$ cat config.mk
export PLATFORM = ihp-sg13g2
export DESIGN_NAME = mic1_ula
export DESIGN_NICKNAME = d
export VERILOG_FILES = /design/src/rtl/mic1_ula.sv
export SDC_FILE = /design/constraint.sdc
export NUM_CORES = 1
export LEC_CHECK = 0
export ABC_AREA = 0
export BUFFER_PORTS_ARGS = -buffer_cell sg13g2_buf_4
export CORE_ASPECT_RATIO = 0.8
export CORE_MARGIN = 30
export CORE_UTILIZATION = 40
export DETAILED_ROUTE_END_ITERATION = 16
export GPL_ROUTABILITY_DRIVEN = 0
export PLACE_DENSITY = 0.62
export REMOVE_ABC_BUFFERS = 1
export SYNTH_ARGS = -nofsm -noshare
export SYNTH_HDL_FRONTEND = slang
export SYNTH_SLANG_ARGS = --single-unit
$ cat constraint.sdc
create_clock -name clk -period 7.4 [get_ports clk]
set_input_delay 0 -clock clk [delete_from_list [all_inputs] [get_ports clk]]
set_output_delay 0 -clock clk [all_outputs]
set_load 0.005 [all_outputs]
$ cat src/rtl/mic1_ula.sv
// MIC-1 ALU: combinational result/flags (zero latency) with registered N/Z (one cycle, sync reset).
// Optional output shifter (SLL8 / SRA1) is compiled in when ULA_SHIFTER_EN is defined.
module mic1_ula #(
   parameter int WIDTH = 32
) (
   input  logic             clk,
   input  logic             reset,
   input  logic [WIDTH-1:0] A,
   input  logic [WIDTH-1:0] B,
   input  logic [5:0]       select,
`ifdef ULA_SHIFTER_EN
   input  logic [1:0]       shift,
   output logic [WIDTH-1:0] sh_out,
`endif
   output logic [WIDTH-1:0] out,
   output logic             N,
   output logic             Z,
   output logic             co,
   output logic             N_q,
   output logic             Z_q
);

   logic [1:0]       func;
   logic             ena, enb, inva, inc;
   logic [WIDTH-1:0] a_op, b_op;
   logic [WIDTH:0]   sum;

   assign func = select[5:4];
   assign ena  = select[3];
   assign enb  = select[2];
   assign inva = select[1];
   assign inc  = select[0];

   assign a_op = (ena ? A : '0) ^ {WIDTH{inva}};
   assign b_op = enb ? B : '0;
   assign sum  = {1'b0, a_op} + {1'b0, b_op} + {{WIDTH{1'b0}}, inc};

   always_comb begin
      out = '0;
      co  = 1'b0;
      case (func)
         2'b00: out = a_op & b_op;
         2'b01: out = a_op | b_op;
         2'b10: out = ~b_op;
         2'b11: begin
            out = sum[WIDTH-1:0];
            co  = sum[WIDTH];
         end
         default: out = '0;
      endcase
   end

   assign N = out[WIDTH-1];
   assign Z = (out == '0);

   always_ff @(posedge clk) begin
      if (reset) begin
         N_q <= 1'b0;
         Z_q <= 1'b0;
      end else begin
         N_q <= N;
         Z_q <= Z;
      end
   end

`ifdef ULA_SHIFTER_EN
   always_comb begin
      sh_out = out;
      case (shift)
         2'b01:   sh_out = out << 8;
         2'b10:   sh_out = {out[WIDTH-1], out[WIDTH-1:1]};
         default: sh_out = out;
      endcase
   end
`endif

endmodule

$ cat ihp-sg13g2_excerpts/config.mk
# Some lines of ihp-sg13g2/config.mk
# A value set with ?= is a default, which the design's own settings replace.
export DONT_USE_CELLS += \
sg13g2_lgcp_1 \
sg13g2_sighold \
sg13g2_slgcp_1 \
sg13g2_dfrbp_2
export IO_PLACER_V ?= Metal2
export IO_PLACER_H ?= Metal3
export CORE_MARGIN ?= 17.5
export PLACE_DENSITY ?= 0.65
export MIN_ROUTING_LAYER    ?= Metal2
export MAX_ROUTING_LAYER    ?= Metal5
$ cat ihp-sg13g2_excerpts/tech.lef
# Some lines of ihp-sg13g2/lef/sg13g2_tech.lef
LAYER Metal2
  TYPE ROUTING ;
  DIRECTION VERTICAL ;
  PITCH 0.48 ;
  WIDTH 0.20 ;
END Metal2
LAYER Metal3
  TYPE ROUTING ;
  DIRECTION HORIZONTAL ;
  PITCH 0.42 ;
  WIDTH 0.20 ;
END Metal3
LAYER Metal4
  TYPE ROUTING ;
  DIRECTION VERTICAL ;
  PITCH 0.48 ;
  WIDTH 0.20 ;
END Metal4
LAYER Metal5
  TYPE ROUTING ;
  DIRECTION HORIZONTAL ;
  PITCH 0.42 ;
  WIDTH 0.20 ;
END Metal5
# Some lines of ihp-sg13g2/lef/sg13g2_stdcell.lef
SITE CoreSite
  CLASS CORE ;
  SIZE 0.48 BY 3.78 ;
END CoreSite
$ cat ihp-sg13g2_excerpts/setRC.tcl
# Some lines of ihp-sg13g2/setRC.tcl
# kohm/um and pF/um, for estimates until the routed wires are extracted.
set_layer_rc -layer Metal2 -resistance 2.53519E-03 -capacitance 1.69121E-04
set_layer_rc -layer Metal3 -resistance 1.54329E-03 -capacitance 1.82832E-04
set_layer_rc -layer Metal4 -resistance 6.31424E-04 -capacitance 1.66454E-04
set_layer_rc -layer Metal5 -resistance 6.84051E-04 -capacitance 8.57431E-05
set_wire_rc -signal -resistance 2.07259E-03 -capacitance 1.73072E-04
set_wire_rc -clock -resistance 2.48603E-03 -capacitance 1.44812E-04
$ cat ihp-sg13g2_excerpts/cells.lib
/* Parts of the Liberty data used for synthesis and timing (excerpt, values as in the source).
   Cells: for some kinds of gate, the type with the most total area after synthesis of run 1. It
   also covers part of the worst setup path after layout of run 1. Delay tables are given for some
   arcs of that path. Where several tables fit an arc's edges, the slowest sets its delay; tables
   that set no delay on this path are left out. The other tables are samples, cut to their first
   index points. Other cells, attributes and tables are omitted. */
/* ihp-sg13g2/lib/sg13g2_stdcell_typ_1p20V_25C.lib */
library (sg13g2_stdcell_typ_1p20V_25C) {
  delay_model : table_lookup;
  capacitive_load_unit (1,pf);
  leakage_power_unit : "1pW";
  time_unit : "1ns";
  voltage_unit : "1V";
  nom_temperature : 25;
  nom_voltage : 1.2;
  operating_conditions (sg13g2_stdcell_typ_1p20V_25C) {
    process : 1;
    temperature : 25;
    voltage : 1.2;
  }
  power_lut_template (POWER_7x7ds1) {
    variable_1 : input_transition_time;
    variable_2 : total_output_net_capacitance;
  }
  lu_table_template (TIMING_DELAY_7x7ds1) {
    variable_1 : input_net_transition;
    variable_2 : total_output_net_capacitance;
  }
  cell (sg13g2_a21oi_1) {
    area : 9.072;
    cell_leakage_power : 114.477;
    pin (Y) {
      direction : "output";
      function : "!((A1*A2)+B1)";
      max_capacitance : 0.3;
    }
    pin (A1) {
      direction : "input";
      capacitance : 0.00301392;
    }
    pin (A2) {
      direction : "input";
      capacitance : 0.00304949;
    }
    pin (B1) {
      direction : "input";
      capacitance : 0.00287829;
    }
  }
  cell (sg13g2_a221oi_1) {
    area : 14.5152;
    pin (Y) {
      direction : "output";
      function : "!((A1*A2)+(B1*B2)+C1)";
      max_capacitance : 0.3;
      timing () {
        related_pin : "B1";
        timing_sense : negative_unate;
        timing_type : combinational;
        when : "(A1 * !A2 * B2 * !C1)";
        cell_fall (TIMING_DELAY_7x7ds1) {
          index_1 ("0.0186, 0.0966, 0.174, 0.3294, 0.6408, 1.263, 2.5074");
          index_2 ("0.001, 0.0234, 0.039, 0.0648, 0.108, 0.18, 0.3");
          values ( \
            "0.0456987, 0.140543, 0.204977, 0.311165, 0.488858, 0.783945, 1.27583", \
            "0.0772352, 0.182867, 0.247744, 0.354006, 0.531577, 0.826971, 1.31864", \
            "0.0973099, 0.22022, 0.288454, 0.39594, 0.573366, 0.868583, 1.36089", \
            "0.125271, 0.279726, 0.35872, 0.474954, 0.656384, 0.951571, 1.4426", \
            "0.164035, 0.369101, 0.468489, 0.607673, 0.810948, 1.11896, 1.61198", \
            "0.214233, 0.495308, 0.626451, 0.807252, 1.05676, 1.41303, 1.94152", \
            "0.276867, 0.662791, 0.844992, 1.08689, 1.41815, 1.86809, 2.49803" \
          );
        }
      }
    }
    pin (A1) {
      direction : "input";
      capacitance : 0.00296655;
    }
    pin (A2) {
      direction : "input";
      capacitance : 0.00300247;
    }
    pin (B1) {
      direction : "input";
      capacitance : 0.00292453;
    }
    pin (B2) {
      direction : "input";
      capacitance : 0.00302059;
    }
    pin (C1) {
      direction : "input";
      capacitance : 0.0028559;
    }
  }
  cell (sg13g2_and4_1) {
    area : 14.5152;
    pin (X) {
      direction : "output";
      function : "(A*B*C*D)";
      max_capacitance : 0.3;
      timing () {
        related_pin : "D";
        timing_sense : positive_unate;
        timing_type : combinational;
        cell_rise (TIMING_DELAY_7x7ds1) {
          index_1 ("0.0186, 0.0966, 0.174, 0.3294, 0.6408, 1.263, 2.5074");
          index_2 ("0.001, 0.0234, 0.039, 0.0648, 0.108, 0.18, 0.3");
          values ( \
            "0.139669, 0.222515, 0.268042, 0.340424, 0.460277, 0.659686, 0.992166", \
            "0.167619, 0.250848, 0.296248, 0.368772, 0.488779, 0.688332, 1.02136", \
            "0.188147, 0.272422, 0.317811, 0.390374, 0.51056, 0.710065, 1.04319", \
            "0.219707, 0.306693, 0.352879, 0.425586, 0.545731, 0.74549, 1.07782", \
            "0.266848, 0.358678, 0.406037, 0.478739, 0.599117, 0.799065, 1.13135", \
            "0.328531, 0.433812, 0.482444, 0.556144, 0.67682, 0.876498, 1.209", \
            "0.406744, 0.535035, 0.590055, 0.667628, 0.790693, 0.991839, 1.32368" \
          );
        }
      }
    }
    pin (A) {
      direction : "input";
      capacitance : 0.00236977;
    }
    pin (B) {
      direction : "input";
      capacitance : 0.00249579;
    }
    pin (C) {
      direction : "input";
      capacitance : 0.00249119;
    }
    pin (D) {
      direction : "input";
      capacitance : 0.00249915;
    }
  }
  cell (sg13g2_buf_4) {
    area : 14.5152;
    pin (X) {
      direction : "output";
      function : "A";
      max_capacitance : 1.2;
      timing () {
        related_pin : "A";
        timing_sense : positive_unate;
        timing_type : combinational;
        cell_rise (TIMING_DELAY_7x7ds1) {
          index_1 ("0.0186, 0.0966, 0.174, 0.3294, 0.6408, 1.263, 2.5074");
          index_2 ("0.001, 0.0936, 0.156, 0.2592, 0.432, 0.72, 1.2");
          values ( \
            "0.0708627, 0.146472, 0.190494, 0.262318, 0.382614, 0.582578, 0.915767", \
            "0.112562, 0.189354, 0.233147, 0.305124, 0.425221, 0.625319, 0.958699", \
            "0.142069, 0.221334, 0.264958, 0.336668, 0.456993, 0.657009, 0.989728", \
            "0.186016, 0.270647, 0.313167, 0.384914, 0.504516, 0.704125, 1.03711", \
            "0.250398, 0.343617, 0.387176, 0.458528, 0.576566, 0.774763, 1.10751", \
            "0.343592, 0.452729, 0.497676, 0.567669, 0.685707, 0.882699, 1.21466", \
            "0.476174, 0.609273, 0.659483, 0.731131, 0.84833, 1.04444, 1.3752" \
          );
        }
      }
    }
    pin (A) {
      direction : "input";
      capacitance : 0.00370215;
    }
  }
  cell (sg13g2_nand2_1) {
    area : 7.2576;
    cell_leakage_power : 81.2456;
    pin (Y) {
      direction : "output";
      function : "!(A*B)";
      max_capacitance : 0.3;
      internal_power () {
        related_pin : "B";
        rise_power (POWER_7x7ds1) {
          index_1 ("0.0186, 0.0966");
          index_2 ("0.001, 0.0234");
          values ( \
            "0.00191815, 0.00206323", \
            "0.00176814, 0.00192937" \
          );
        }
      }
    }
    pin (A) {
      direction : "input";
      capacitance : 0.00288593;
    }
    pin (B) {
      direction : "input";
      capacitance : 0.00297812;
    }
  }
  cell (sg13g2_o21ai_1) {
    area : 9.072;
    cell_leakage_power : 126.64;
    pin (Y) {
      direction : "output";
      function : "!((A1+A2)*B1)";
      max_capacitance : 0.3;
      internal_power () {
        related_pin : "B1";
        rise_power (POWER_7x7ds1) {
          index_1 ("0.0186, 0.0966");
          index_2 ("0.001, 0.0234");
          values ( \
            "0.00172614, 0.00224959", \
            "0.00156982, 0.00200902" \
          );
        }
      }
    }
    pin (A1) {
      direction : "input";
      capacitance : 0.00337155;
    }
    pin (A2) {
      direction : "input";
      capacitance : 0.0033406;
    }
    pin (B1) {
      direction : "input";
      capacitance : 0.00320963;
    }
  }
  cell (sg13g2_xnor2_1) {
    area : 14.5152;
    cell_leakage_power : 194.767;
    pin (Y) {
      direction : "output";
      function : "!(A^B)";
      max_capacitance : 0.3;
    }
    pin (A) {
      direction : "input";
      capacitance : 0.00562179;
    }
    pin (B) {
      direction : "input";
      capacitance : 0.00508831;
    }
  }
}
* Yosys cells after proc, flatten, opt, wreduce, memory -nomap -nowiden
Index checks and enable logic that the tools add are counted.
** Cells by class
- $add $sub $neg :: 2
- Multipliers :: 0
- Divide/modulo/power cells :: 0
- Order comparisons :: 0
- Eq/ne operators :: 3
- Shifts and indexed selects :: 0
- Mux-type cells :: 4
- Bitwise gates (word level) :: 4
- Reduce and logical (&&, ||, !) cells :: 2
** Operators with widths (number)
- 32-bit case mux with 4 select lines :: 1
- 32-bit two-way mux :: 2
- 32-bit by 32-bit adder with 33-bit output :: 1
- 33-bit by 1-bit adder with 33-bit output :: 1
- 32-bit AND :: 1
- 32-bit zero test :: 1
- 32-bit NOT :: 1
- 32-bit bitwise OR :: 1
- 32-bit bitwise XOR :: 1
- 2-bit == test (second input constant) :: 2
- 2-bit by 1-bit == test with 1-bit output (second input constant) :: 1
- 2-bit zero test :: 1
- 1-bit two-way mux :: 1
** Word-level totals
- Register bits after elaboration :: 2
- Bits in latches :: 0
- Bits in writable memories :: 0
- Bits in read-only memories :: 0
- Input bits :: 72
- Output and inout bits :: 37
- Logic and storage cells :: 17
- Memories :: 0

* Depth between registers and ports, before layout
Gate-level depths: netlist of run 1.
- Depth after elaboration :: 6
- Depth in mapped cells :: 19
- Gate-level depth less buffers :: 13

* Worst setup path after synthesis of run 1
OpenSTA, ideal clock, no wires.
- Path type :: in2reg
- Start :: in select[3]
- End :: reg Z_q
- Library setup time :: 138 ps
- Arrival :: 2269 ps
- Data required time :: 7262 ps
- Slack :: 4994 ps
- Stages on the path :: 18
- Buffers on the path :: 5
- Path through :: buf_8 -> and2_1 -> buf_1 -> mux2_1 -> a221oi_1 -> a221oi_1 -> buf_2 -> o21ai_1 -> buf_2 -> buf_8 -> mux2_1 -> a21o_1 -> or4_1 -> nor4_1 -> and4_1 -> and4_1 -> nand4_1 -> nor4_2
** Between the ends
- Cells in the longest elaborated chain, start to end :: 6
- Elaborated cells on any way between the ends :: 8
- Those cells by class :: add/sub: 2; mux: 2; bitwise: 3; reduce/logical: 1
** Ends and longest elaborated chain
- start: declaration :: RTL line 10 : input logic [5:0] select,
- 32-bit two-way mux * :: RTL line 34 : assign a_op = (ena ? A : '0) ^ {WIDTH{inva}};
- 32-bit bitwise XOR * :: RTL line 34
- 32-bit by 32-bit adder with 33-bit output :: RTL line 36 : assign sum = {1'b0, a_op} + {1'b0, b_op} + {{WIDTH{1'b0}}, inc};
- 33-bit by 1-bit adder with 33-bit output :: RTL line 36
- 32-bit case mux with 4 select lines * :: RTL line 41 : case (func)
- net out[7] :: RTL line 15 : output logic [WIDTH-1:0] out,
- 32-bit zero test * :: RTL line 54 : assign Z = (out == '0);
- end signal: assignment :: RTL line 59 : Z_q <= 1'b0;
- end signal: assignment :: RTL line 62 : Z_q <= Z;
- end: declaration :: RTL line 20 : output logic Z_q
Mark *: on every way through the listed nets, which the timed path passes. The rest lies on a longest branch.
A chain may end at the register's enable or synchronous reset.

* Worst setup path in the final report of run 1
- Start :: in select[1]
- End :: out Z
** Between the ends
- Cells in the longest elaborated chain, start to end :: 5
- Elaborated cells on any way between the ends :: 7
- Those cells by class :: add/sub: 2; mux: 1; bitwise: 3; reduce/logical: 1
** Ends and longest elaborated chain
- 32-bit bitwise XOR * :: RTL line 34
- 32-bit by 32-bit adder with 33-bit output :: RTL line 36
- 33-bit by 1-bit adder with 33-bit output :: RTL line 36
- 32-bit case mux with 4 select lines * :: RTL line 41
- 32-bit zero test * :: RTL line 54
- end: declaration :: RTL line 17 : output logic Z,
Every way passes the cells marked *; elsewhere a longest branch is shown, timed or not.

* Use of the excerpt's cells after synthesis of run 1
** Cells by type
- o21ai_1 :: number 132, total area 1197.5 µm²
- nand2_1 :: number 154, total area 1117.7 µm²
- xnor2_1 :: number 70, total area 1016.1 µm²
- a21oi_1 :: number 89, total area 807.4 µm²
- a221oi_1 :: number 36, total area 522.5 µm²
- and4_1 :: number 16, total area 232.2 µm²
- buf_4 :: number 2, total area 29.0 µm²
- types not in the excerpt (27) :: number 637, total area 6066.0 µm²
- total :: number 1136, total area 10988.4 µm²

* Worst setup path after layout of run 1, arc by arc
Extracted parasitics: loads include the wires, and delays are computed at the effective capacitance, not at the whole load.
** Launch
- Path type :: in2out
- Arrival at the input port :: 0.0000 ns
** Arc by arc
- buf_4 :: pins A to X, edge in and out fall to fall, wire delay to the input 0.0001 ns, input transition 0.0001 ns, fanout 8, load capacitance 0.0329 pF, arc delay 0.0755 ns, output arrival 0.0755 ns
- inv_2 :: pins A to Y, edge in and out fall to rise, wire delay to the input 0.0004 ns, input transition 0.0380 ns, fanout 5, load capacitance 0.0280 pF, arc delay 0.0648 ns, output arrival 0.1408 ns
- buf_1 :: pins A to X, edge in and out rise to rise, wire delay to the input 0.0002 ns, input transition 0.0655 ns, fanout 8, load capacitance 0.0624 pF, arc delay 0.2434 ns, output arrival 0.3844 ns
- xnor2_1 :: pins A to Y, edge in and out rise to rise, wire delay to the input 0.0010 ns, input transition 0.2579 ns, fanout 7, load capacitance 0.0278 pF, arc delay 0.2993 ns, output arrival 0.6847 ns
- a221oi_1 :: pins B1 to Y, edge in and out rise to fall, wire delay to the input 0.0004 ns, input transition 0.2651 ns, fanout 1, load capacitance 0.0035 pF, arc delay 0.1297 ns, output arrival 0.8148 ns
- a221oi_1 :: pins A2 to Y, edge in and out fall to rise, wire delay to the input 0.0000 ns, input transition 0.1041 ns, fanout 6, load capacitance 0.0340 pF, arc delay 0.4450 ns, output arrival 1.2598 ns
- o21ai_1 :: pins A1 to Y, edge in and out rise to fall, wire delay to the input 0.0007 ns, input transition 0.4732 ns, fanout 7, load capacitance 0.0325 pF, arc delay 0.3365 ns, output arrival 1.5971 ns
- a221oi_1 :: pins B1 to Y, edge in and out fall to rise, wire delay to the input 0.0008 ns, input transition 0.2556 ns, fanout 6, load capacitance 0.0289 pF, arc delay 0.4276 ns, output arrival 2.0255 ns
- nor2_1 :: pins A to Y, edge in and out rise to fall, wire delay to the input 0.0003 ns, input transition 0.4119 ns, fanout 2, load capacitance 0.0101 pF, arc delay 0.1503 ns, output arrival 2.1761 ns
- o21ai_1 :: pins A2 to Y, edge in and out fall to rise, wire delay to the input 0.0001 ns, input transition 0.1061 ns, fanout 2, load capacitance 0.0125 pF, arc delay 0.1757 ns, output arrival 2.3519 ns
- mux2_1 :: pins S to X, edge in and out rise to fall, wire delay to the input 0.0001 ns, input transition 0.1598 ns, fanout 2, load capacitance 0.0142 pF, arc delay 0.2280 ns, output arrival 2.5800 ns
- nor4_1 :: pins A to Y, edge in and out fall to rise, wire delay to the input 0.0003 ns, input transition 0.0673 ns, fanout 1, load capacitance 0.0150 pF, arc delay 0.2987 ns, output arrival 2.8790 ns
- and4_1 :: pins D to X, edge in and out rise to rise, wire delay to the input 0.0003 ns, input transition 0.3045 ns, fanout 1, load capacitance 0.0042 pF, arc delay 0.2271 ns, output arrival 3.1064 ns
- nand4_1 :: pins C to Y, edge in and out rise to fall, wire delay to the input 0.0000 ns, input transition 0.0457 ns, fanout 2, load capacitance 0.0203 pF, arc delay 0.2423 ns, output arrival 3.3488 ns
- nor3_1 :: pins B to Y, edge in and out fall to rise, wire delay to the input 0.0005 ns, input transition 0.2667 ns, fanout 1, load capacitance 0.0050 pF, arc delay 0.1659 ns, output arrival 3.5152 ns
- buf_4 :: pins A to X, edge in and out rise to rise, wire delay to the input 0.0000 ns, input transition 0.1263 ns, fanout 1, load capacitance 0.0140 pF, arc delay 0.1348 ns, output arrival 3.6500 ns
** End of the path
- Arrival :: 3.6503 ns
- Data required time :: 7.4000 ns
- Slack :: 3.7497 ns

==> impl_metrics.csv, run 1 <==
group,metric,value,unit
yosys,ys.flop_type,"dfrbpq_1",
yosys,synth.top_cells.by_area,"o21ai_1 (11%), nand2_1 (10%), xnor2_1 (9.2%)",
critical_path,crit_top_cell,"a221oi_1",
yosys,synth_common_cells,"nand2_1 (154), o21ai_1 (132), nor2_1 (109)",
drt,wl_metal4,1.30,mm
power,p_per_area,34.5,nW/um^2
floorplan,initial_core_util,40.3,%
cells_and_area,num_antenna_cells,0,
power,power.total,424,uW
critical_path,crit_fanout,8,
clock_network,postCtsSetupBuffers,0,
cells_and_area,multi_input_area,9730,um^2
drt,drt-initial-drc-count,550,
clock_network,cts_tree,"done",
yosys,yosysTopAreaCell,"o21ai_1",
yosys,synthesis.area,11000,um^2
place,post-place-ws,3.81,ns
floorplan,die_y,208,um
drt,wl_metal3,17.4,mm
drt,wirelength,34.6,mm
sta,fin_ws,3.75,ns
global_routing,first_global_vias,8151,
cells_and_area,fin_nets,1296,
outcome,outcome,"complete, no violations",
run,cap_violations,0,
yosys,synth_cells,1136,
sta,finalHoldViolations,0,
clock_network,cts_buffer_depth,2,
floorplan,std_cell_rows,39,
global_routing,grt_busiest_layer,"Metal2",
clock_network,cts_buffers,3,
drt,wl_metal2,15.9,mm
sta,setup_tns,0,ns
cells_and_area,finalNonFillerCells,1222,
place,dpl.cell_count,1219,
drt,wl_per_cell,28.4,um
cells_and_area,seq_area,98.0,um^2
power,vdd_ir_drop_max,1230,uV
min_path,min_path_type,"input pin to register",
cells_and_area,fillers,1846,
critical_path,path_class,"input pin to output port",
clock_network,cts_resized,0,
drt,first_pass_iters,5,
floorplan,coreArea,27200,um^2
floorplan,n_tap_cell,0,
global_routing,grt_use_metal2,19.4,%
yosys,synth_top_area_share,10.9,%
critical_path,crit_required,7.40,ns
drt,antenna_left,0,
sta,worstMarginPinSlew,0.660,ns
place,portBuffers,108,
sta,grt_setup_unrepaired,"no",
yosys,synth_cell_type_count,34,
global_routing,antenna_found_initial,0,
drt,num_vias,8346,
drt,drc_errors,0,
floorplan,die_w,245,um
power,p_leak,0.968,uW
critical_path,crit_arrival,3.65,ns
floorplan,dieArea,51100,um^2
critical_path,critPathSlowestCell,"a221oi_1",
global_routing,grt_pass1_wl,52.8,mm
global_routing,grt.total_usage,8.59,%
sta,fin_crit_sh,49.3,%
global_routing,grtUsagemetal3,15.4,%
yosys,yosysWarnings,1,
sta,fmax,274,MHz
yosys,synth_area_per_cell,9.67,um^2
sta,report.final.slew_viol_count,0,
cells_and_area,syn2layout_area_growth,12.1,%
cells_and_area,drive_gt1_share,9.49,%
yosys,yosysMostFrequentCell,"nand2_1",
critical_path,worst_setup_path_end_kind,"output port",
place,hpwl,29.4,mm
sta,maxSlewHeadroom,73.7,%
critical_path,crit_path_cell_trace,"buf_4 > inv_2 > buf_1 > xnor2_1 > a221oi_1 > a221oi_1 > o21ai_1 > a221oi_1 > nor2_1 > o21ai_1 > mux2_1 > nor4_1 > and4_1 > nand4_1 > nor3_1 > buf_4",
clock_network,clkTransAtPathRegs,0.02,ns
floorplan,ios,109,
clock_network,holdBufCountCts,0,
global_routing,gr-usage-metal4,0,%
yosys,ys_ff_latch,2,
clock_network,htree_num_levels,1,
sta,setup-violations-final,0,
drt,routed_via_density,6.83,
critical_path,critPathTopFamily,"compound AO/OA/AOI/OAI gates",
sta,fin_crit,3.65,ns
global_routing,grt_remaining_overflow,0,
critical_path,start_kind,"input pin",
clock_network,clock-sinks,2,
yosys,yosysSeqAreaShare,0.892,%
sta,drv_fanout,0,
global_routing,grt_max_degree,9,
critical_path,path_buf_inv,4,
critical_path,slowest_delay,0.45,ns
clock_network,cts_root_buf,"buf_8",
## power breakdown
group / total (uW) / internal (uW) / switching (uW)
combinational: 372 / 152 / 220
clock: 36.5 / 29.6 / 6.16
sequential: 15.6 / 15.5 / 0.132
## cell families after synthesis
kind of cell	after synthesis	share of synthesized area [%]
AND/OR/NAND/NOR	560	45.0
buffers and inverters	151	10.5
other	1	0.0660
multiplexers	17	2.81
AO/OA/AOI/OAI	331	30.9
flip-flops	2	0.892
XOR/XNOR	74	9.78
## cells in the final DEF, fill, tap and decap left out, types with 14 or more instances in the layout
cell      count
nand2_1     154
nor3_1       38
nand2b_1     22
nor2_1      109
a21oi_1      89
mux2_1       17
nor4_1       15
a21o_1       37
nor2b_1      14
nand3_1      66
buf_4       108
xnor2_1      70
buf_1        83
inv_1        41
a22oi_1      37
or2_1        16
nand4_1      31
and2_1       40
and4_1       16
a221oi_1     36
o21ai_1     132
## worst paths after layout
kind / from / to / slack (ns) / depth (start not counted)
max: select[1] / Z / 3.75 / 16
min: reset / Z_q / 0.03 / 2
## per-stage QoR
stage	utilization (%)	hold WS, ns	instance area, um^2
3_3_place_gp	44.9	0.155	12200
5_1_grt	45.2	0.0369	12300
4_1_cts	45.2	0.0323	12300
3_5_place_dp	44.9	0.156	12200
2_1_floorplan	-	0.0559	10100
6_report	45.2	0.0344	12300
## area by class of cell
class,count,area share [%]
Inverter,42,1.87
Sequential cell,2,0.796
Clock buffer,3,0.575
Tie cell,2,0.118
Multi-Input combinational cell,982,79.0
Timing Repair Buffer,191,17.6
## sequential cells by signal (all words and copies together) (netlist names)
signal and cells:
Z_q 1, N_q 1
## metal layers
metal | vias up | part of all wire [%]
Metal5 | - | 0.11
Metal3 | 265 | 50
Metal4 | 7 | 3.7
Metal1 | 4172 | -
Metal2 | 3902 | 46
(Power assumes the default switching activity.)
==> run 2: changes to the inputs <==
==> constraint.sdc (replaced) <==
create_clock -name clk -period 3.5 [get_ports clk]
set_input_delay 0 -clock clk [delete_from_list [all_inputs] [get_ports clk]]
set_output_delay 0 -clock clk [all_outputs]
set_load 0.005 [all_outputs]
==> run 2 against run 1 <==
Against the previous run: critical path depth grew 2; sequential cell count is the same; final area grew 1.5%; highest routed layer unchanged.
==> impl_metrics.csv, run 2 (synthesized netlist as in run 1, its figures left out) <==
group,metric,value,unit
cells_and_area,drive_gt1_share,10.0,%
clock_network,cts_buffer_depth,2,
sta,drv_fanout,0,
clock_network,clock-sinks,2,
clock_network,cts_tree,"done",
floorplan,die_w,245,um
clock_network,cts_root_buf,"buf_8",
place,portBuffers,108,
sta,whs,0.0237,ns
critical_path,start_kind,"input pin",
min_path,min_path_type,"input pin to register",
place,post-place-ws,0.162,ns
place,hpwl,29.9,mm
floorplan,ios,109,
cells_and_area,fin_nets,1320,
power,p_leak,0.961,uW
clock_network,clkTransAtPathRegs,0.02,ns
drt,drc_errors,0,
global_routing,grt.total_usage,8.74,%
drt,antenna_left,0,
cells_and_area,final_common_cell,"nand2_1",
sta,setup-violations-final,0,
outcome,outcome,"complete, no violations",
cells_and_area,num_antenna_cells,0,
drt,num_vias,8509,
floorplan,n_tap_cell,0,
power,vdd_ir_drop_max,3280,uV
global_routing,first_global_vias,8369,
sta,maxSlewHeadroom,74.6,%
critical_path,worst_setup_path_end_kind,"output port",
global_routing,grt_max_degree,9,
clock_network,cts_buffers,3,
power,power.total,910,uW
clock_network,htree_num_levels,1,
sta,setup_tns,0,ns
sta,finalHoldViolations,0,
sta,fin_ws,0.228,ns
critical_path,path_class,"input pin to output port",
cells_and_area,top_regs,"N_q x1, Z_q x1",
sta,fin_crit_sh,93.5,%
drt,first_pass_iters,5,
floorplan,coreArea,27200,um^2
drt,wl_per_cell,28.3,um
clock_network,holdBufCountCts,0,
drt,drt-initial-drc-count,603,
cells_and_area,syn2layout_area_growth,13.8,%
floorplan,initial_core_util,40.3,%
floorplan,dieArea,51100,um^2
global_routing,antenna_found_initial,0,
drt,wirelength,35.3,mm
run,cap_violations,0,
global_routing,grt_pass1_wl,53.9,mm
floorplan,die_y,208,um
sta,worstMarginPinSlew,0.637,ns
sta,fmax,306,MHz
drt,routed_via_density,6.83,
global_routing,grt_remaining_overflow,0,
cells_and_area,fillers,1826,
critical_path,crit_required,3.50,ns
floorplan,std_cell_rows,39,
cells_and_area,layout_common_cells,"nand2_1 (154), o21ai_1 (132), nor2_1 (109)",
sta,report.final.slew_viol_count,0,
sta,fin_crit,3.27,ns
power,p_per_area,72.8,nW/um^2
critical_path,crit_arrival,3.27,ns
critical_path,crit_fanout,8,
run 2: area by class of cell:
cell class | count | area [um^2] | share of cell area (%)
clock buffer | 3 | 70.8 | 0.566
inverter | 42 | 230 | 1.84
multi-input combinational | 982 | 9730 | 77.8
sequential | 2 | 98.0 | 0.783
tie | 2 | 14.5 | 0.116
timing repair buffer | 215 | 2360 | 18.9
run 2: power breakdown:
group	switching [uW]	internal, uW
Clock	12.8	62.5
Combinational	472	329
Sequential	0.345	32.8
run 2: worst max-delay path, cell delays in order:
cell     delay, ns
buf_4         0.07
inv_2         0.10
buf_2         0.18
buf_1         0.15
buf_1         0.22
xnor2_1       0.18
nor2_1        0.23
nor3_1        0.12
and4_1        0.13
nor3_1        0.13
nand4_1       0.38
and4_1        0.18
nor4_1        0.22
and4_1        0.21
and4_1        0.17
nand4_1       0.24
nor3_1        0.20
buf_4         0.14
run 2: metal layers:
layer | routed length, um | GRT usage, % | vias up
Metal4 | 1220 | 0.0347 | 10
Metal1 | - | - | 4234
Metal2 | 16400 | 19.4 | 3992
Metal3 | 17600 | 15.9 | 273
Metal5 | 97 | 0 | -
run 2: per-stage QoR:
step	utilization, %	cells	instance area, um^2
after floorplan	-	1028	10100
after global placement	45.3	1232	12300
after detailed placement	45.3	1232	12300
after CTS	45.6	1235	12400
after global routing	45.9	1246	12500
final	45.9	1246	12500
run 2: timing repair:
action / in CTS / in global routing
endpoints found under the setup margin: 0 / 2
setup buffers: 0 / 11
resized for setup: 0 / 1
run 2: worst paths after layout:
path / startpoint / end / depth (start not counted)
setup / recovery: select[1] / Z / 18
hold / removal: reset / N_q / 2
==> run 3: changes to the inputs <==
--- a/config.mk
+++ b/config.mk
@@ -12,7 +12,7 @@
 export CORE_UTILIZATION = 40
 export DETAILED_ROUTE_END_ITERATION = 16
 export GPL_ROUTABILITY_DRIVEN = 0
-export PLACE_DENSITY = 0.62
+export PLACE_DENSITY = 0.55
 export REMOVE_ABC_BUFFERS = 1
 export SYNTH_ARGS = -nofsm -noshare
 export SYNTH_HDL_FRONTEND = slang
==> run 3 against run 2 <==
Against the previous run: power increased by 0.23%; utilization decreased by 0.13 points; global-route usage rose by 0.17 points; sequential power hardly changed.
==> impl_metrics.csv, run 3 (synthesized netlist as in run 1, its figures left out) <==
group,metric,value,unit
power,p_leak,0.967,uW
power,p_sw_share,53.5,%
sta,worstMarginPinSlew,0.434,ns
clock_network,holdBufCountCts,0,
power,p_per_area,73.2,nW/um^2
sta,fmax,304,MHz
critical_path,critPathSlowestCell,"or4_1",
critical_path,crit_arrival,3.29,ns
cells_and_area,multi_input_area,9730,um^2
clock_network,cts_tree,"done",
critical_path,slowest_delay,0.32,ns
clock_network,cts_root_buf,"buf_8",
drt,wl_per_cell,29.0,um
clock_network,clock-sinks,2,
clock_network,cts_resized,0,
floorplan,dieArea,51100,um^2
place,hpwl,30.8,mm
cells_and_area,top_regs,"N_q x1, Z_q x1",
cells_and_area,fin_nets,1315,
cells_and_area,syn2layout_area_growth,13.5,%
power,switchingPower,489,uW
drt,first_pass_iters,5,
cells_and_area,layout_common_cells,"nand2_1 (154), o21ai_1 (132), nor2_1 (109), buf_4 (109), buf_1 (95)",
sta,drv_fanout,0,
floorplan,n_tap_cell,0,
power,pwr-share-clk,8.3,%
sta,setup_tns,0,ns
floorplan,die_w,245,um
power,vdd_ir_drop_max,1400,uV
cells_and_area,fillers,1826,
critical_path,crit_required,3.50,ns
power,power.share.combinational,88.1,%
clock_network,cts_buffers,3,
outcome,outcome,"complete, no violations",
clock_network,postCtsSetupBuffers,0,
power,p_int,423,uW
critical_path,path_class,"input pin to output port",
critical_path,crit_path_cell_trace,"buf_4 > inv_2 > buf_1 > buf_1 > xnor2_1 > xnor2_1 > nand4_1 > nor3_2 > nand4_1 > and4_1 > or4_1 > o21ai_1 > mux2_1 > nand3_1 > or4_1 > nor3_1 > buf_4",
sta,maxSlewHeadroom,82.7,%
critical_path,worst_setup_path_end_kind,"output port",
cells_and_area,seq_area,98.0,um^2
global_routing,grt_max_degree,9,
floorplan,initial_core_util,40.3,%
cells_and_area,fin_util,45.8,%
clock_network,clkTransAtPathRegs,0.02,ns
cells_and_area,drive_gt1_share,9.91,%
sta,setup-violations-final,0,
drt,antenna_left,0,
sta,fin_crit,3.29,ns
sta,finalHoldViolations,0,
drt,wirelength,36.0,mm
clock_network,htree_num_levels,1,
global_routing,antenna_found_initial,0,
sta,fin_crit_sh,93.9,%
sta,report.final.slew_viol_count,0,
sta,grt_setup_unrepaired,"no",
drt,drt-initial-drc-count,506,
cells_and_area,finalNonFillerCells,1241,
cells_and_area,final_common_cell,"nand2_1",
power,power.total,913,uW
place,portBuffers,108,
critical_path,start_kind,"input pin",
floorplan,std_cell_rows,39,
global_routing,grt_remaining_overflow,0,
floorplan,ios,109,
global_routing,grt.total_usage,8.91,%
run,cap_violations,0,
sta,whs,0.0353,ns
drt,routed_via_density,6.82,
floorplan,coreArea,27200,um^2
clock_network,cts_buffer_depth,2,
power,power_frac_seq,3.6,%
floorplan,die_y,208,um
critical_path,crit_fanout,8,
global_routing,first_global_vias,8449,
min_path,min_path_type,"input pin to register",
place,dpl.cell_count,1233,
cells_and_area,num_antenna_cells,0,
drt,drc_errors,0,
drt,num_vias,8469,
global_routing,grt_pass1_wl,54.4,mm
==> run 3: metal layers <==
| metal | GRT usage [%] | vias up | wire length (um) |
|---|---|---|---|
| Metal1 | - | 4222 | - |
| Metal2 | 18.6 | 3984 | 15800 |
| Metal3 | 17.1 | 260 | 19000 |
| Metal4 | 0.00867 | 3 | 1240 |
| Metal5 | 0 | - | 19 |
==> run 3: area by class of cell <==
cell class | count | share of cell area, %
sequential | 2 | 0.786
timing repair buffer | 210 | 18.6
tie | 2 | 0.116
inverter | 42 | 1.85
clock buffer | 3 | 0.567
multi-input combinational | 982 | 78.0
==> run 3: critical path: cells and delay by family <==
| kind | cells | cell delay [ns] |
|---|---|---|
| AO/OA/AOI/OAI | 1 | 0.18 |
| multiplexers | 1 | 0.15 |
| AND/OR/NAND/NOR | 8 | 1.73 |
| buffers and inverters | 5 | 0.74 |
| XOR/XNOR | 2 | 0.48 |
==> run 3: power by group through the flow <==
stage	sequential, uW	clock, uW	combinational, uW
after CTS	33.1	75.9	790
after detailed placement	33.2	0	786
after floorplan	33.2	0	441
after global placement	33.2	0	790
after global routing	33.1	78.6	874
final	33.0	75.3	804
==> run 3: path summary, 6_finish.rpt <==
kind	startpoint	endpoint	slack, ns	cells after the start
max	select[1]	Z	0.21	17
min	reset	Z_q	0.04	2
==> run 3: through the flow <==
step | worst slack, ns | cell area, um^2
finish | 0.214 | 12500
global route | 0.00955 | 12500
CTS | 0.237 | 12400
detailed placement | 0.239 | 12400
global placement | 0.354 | 12400
floorplan | 0.396 | 10100
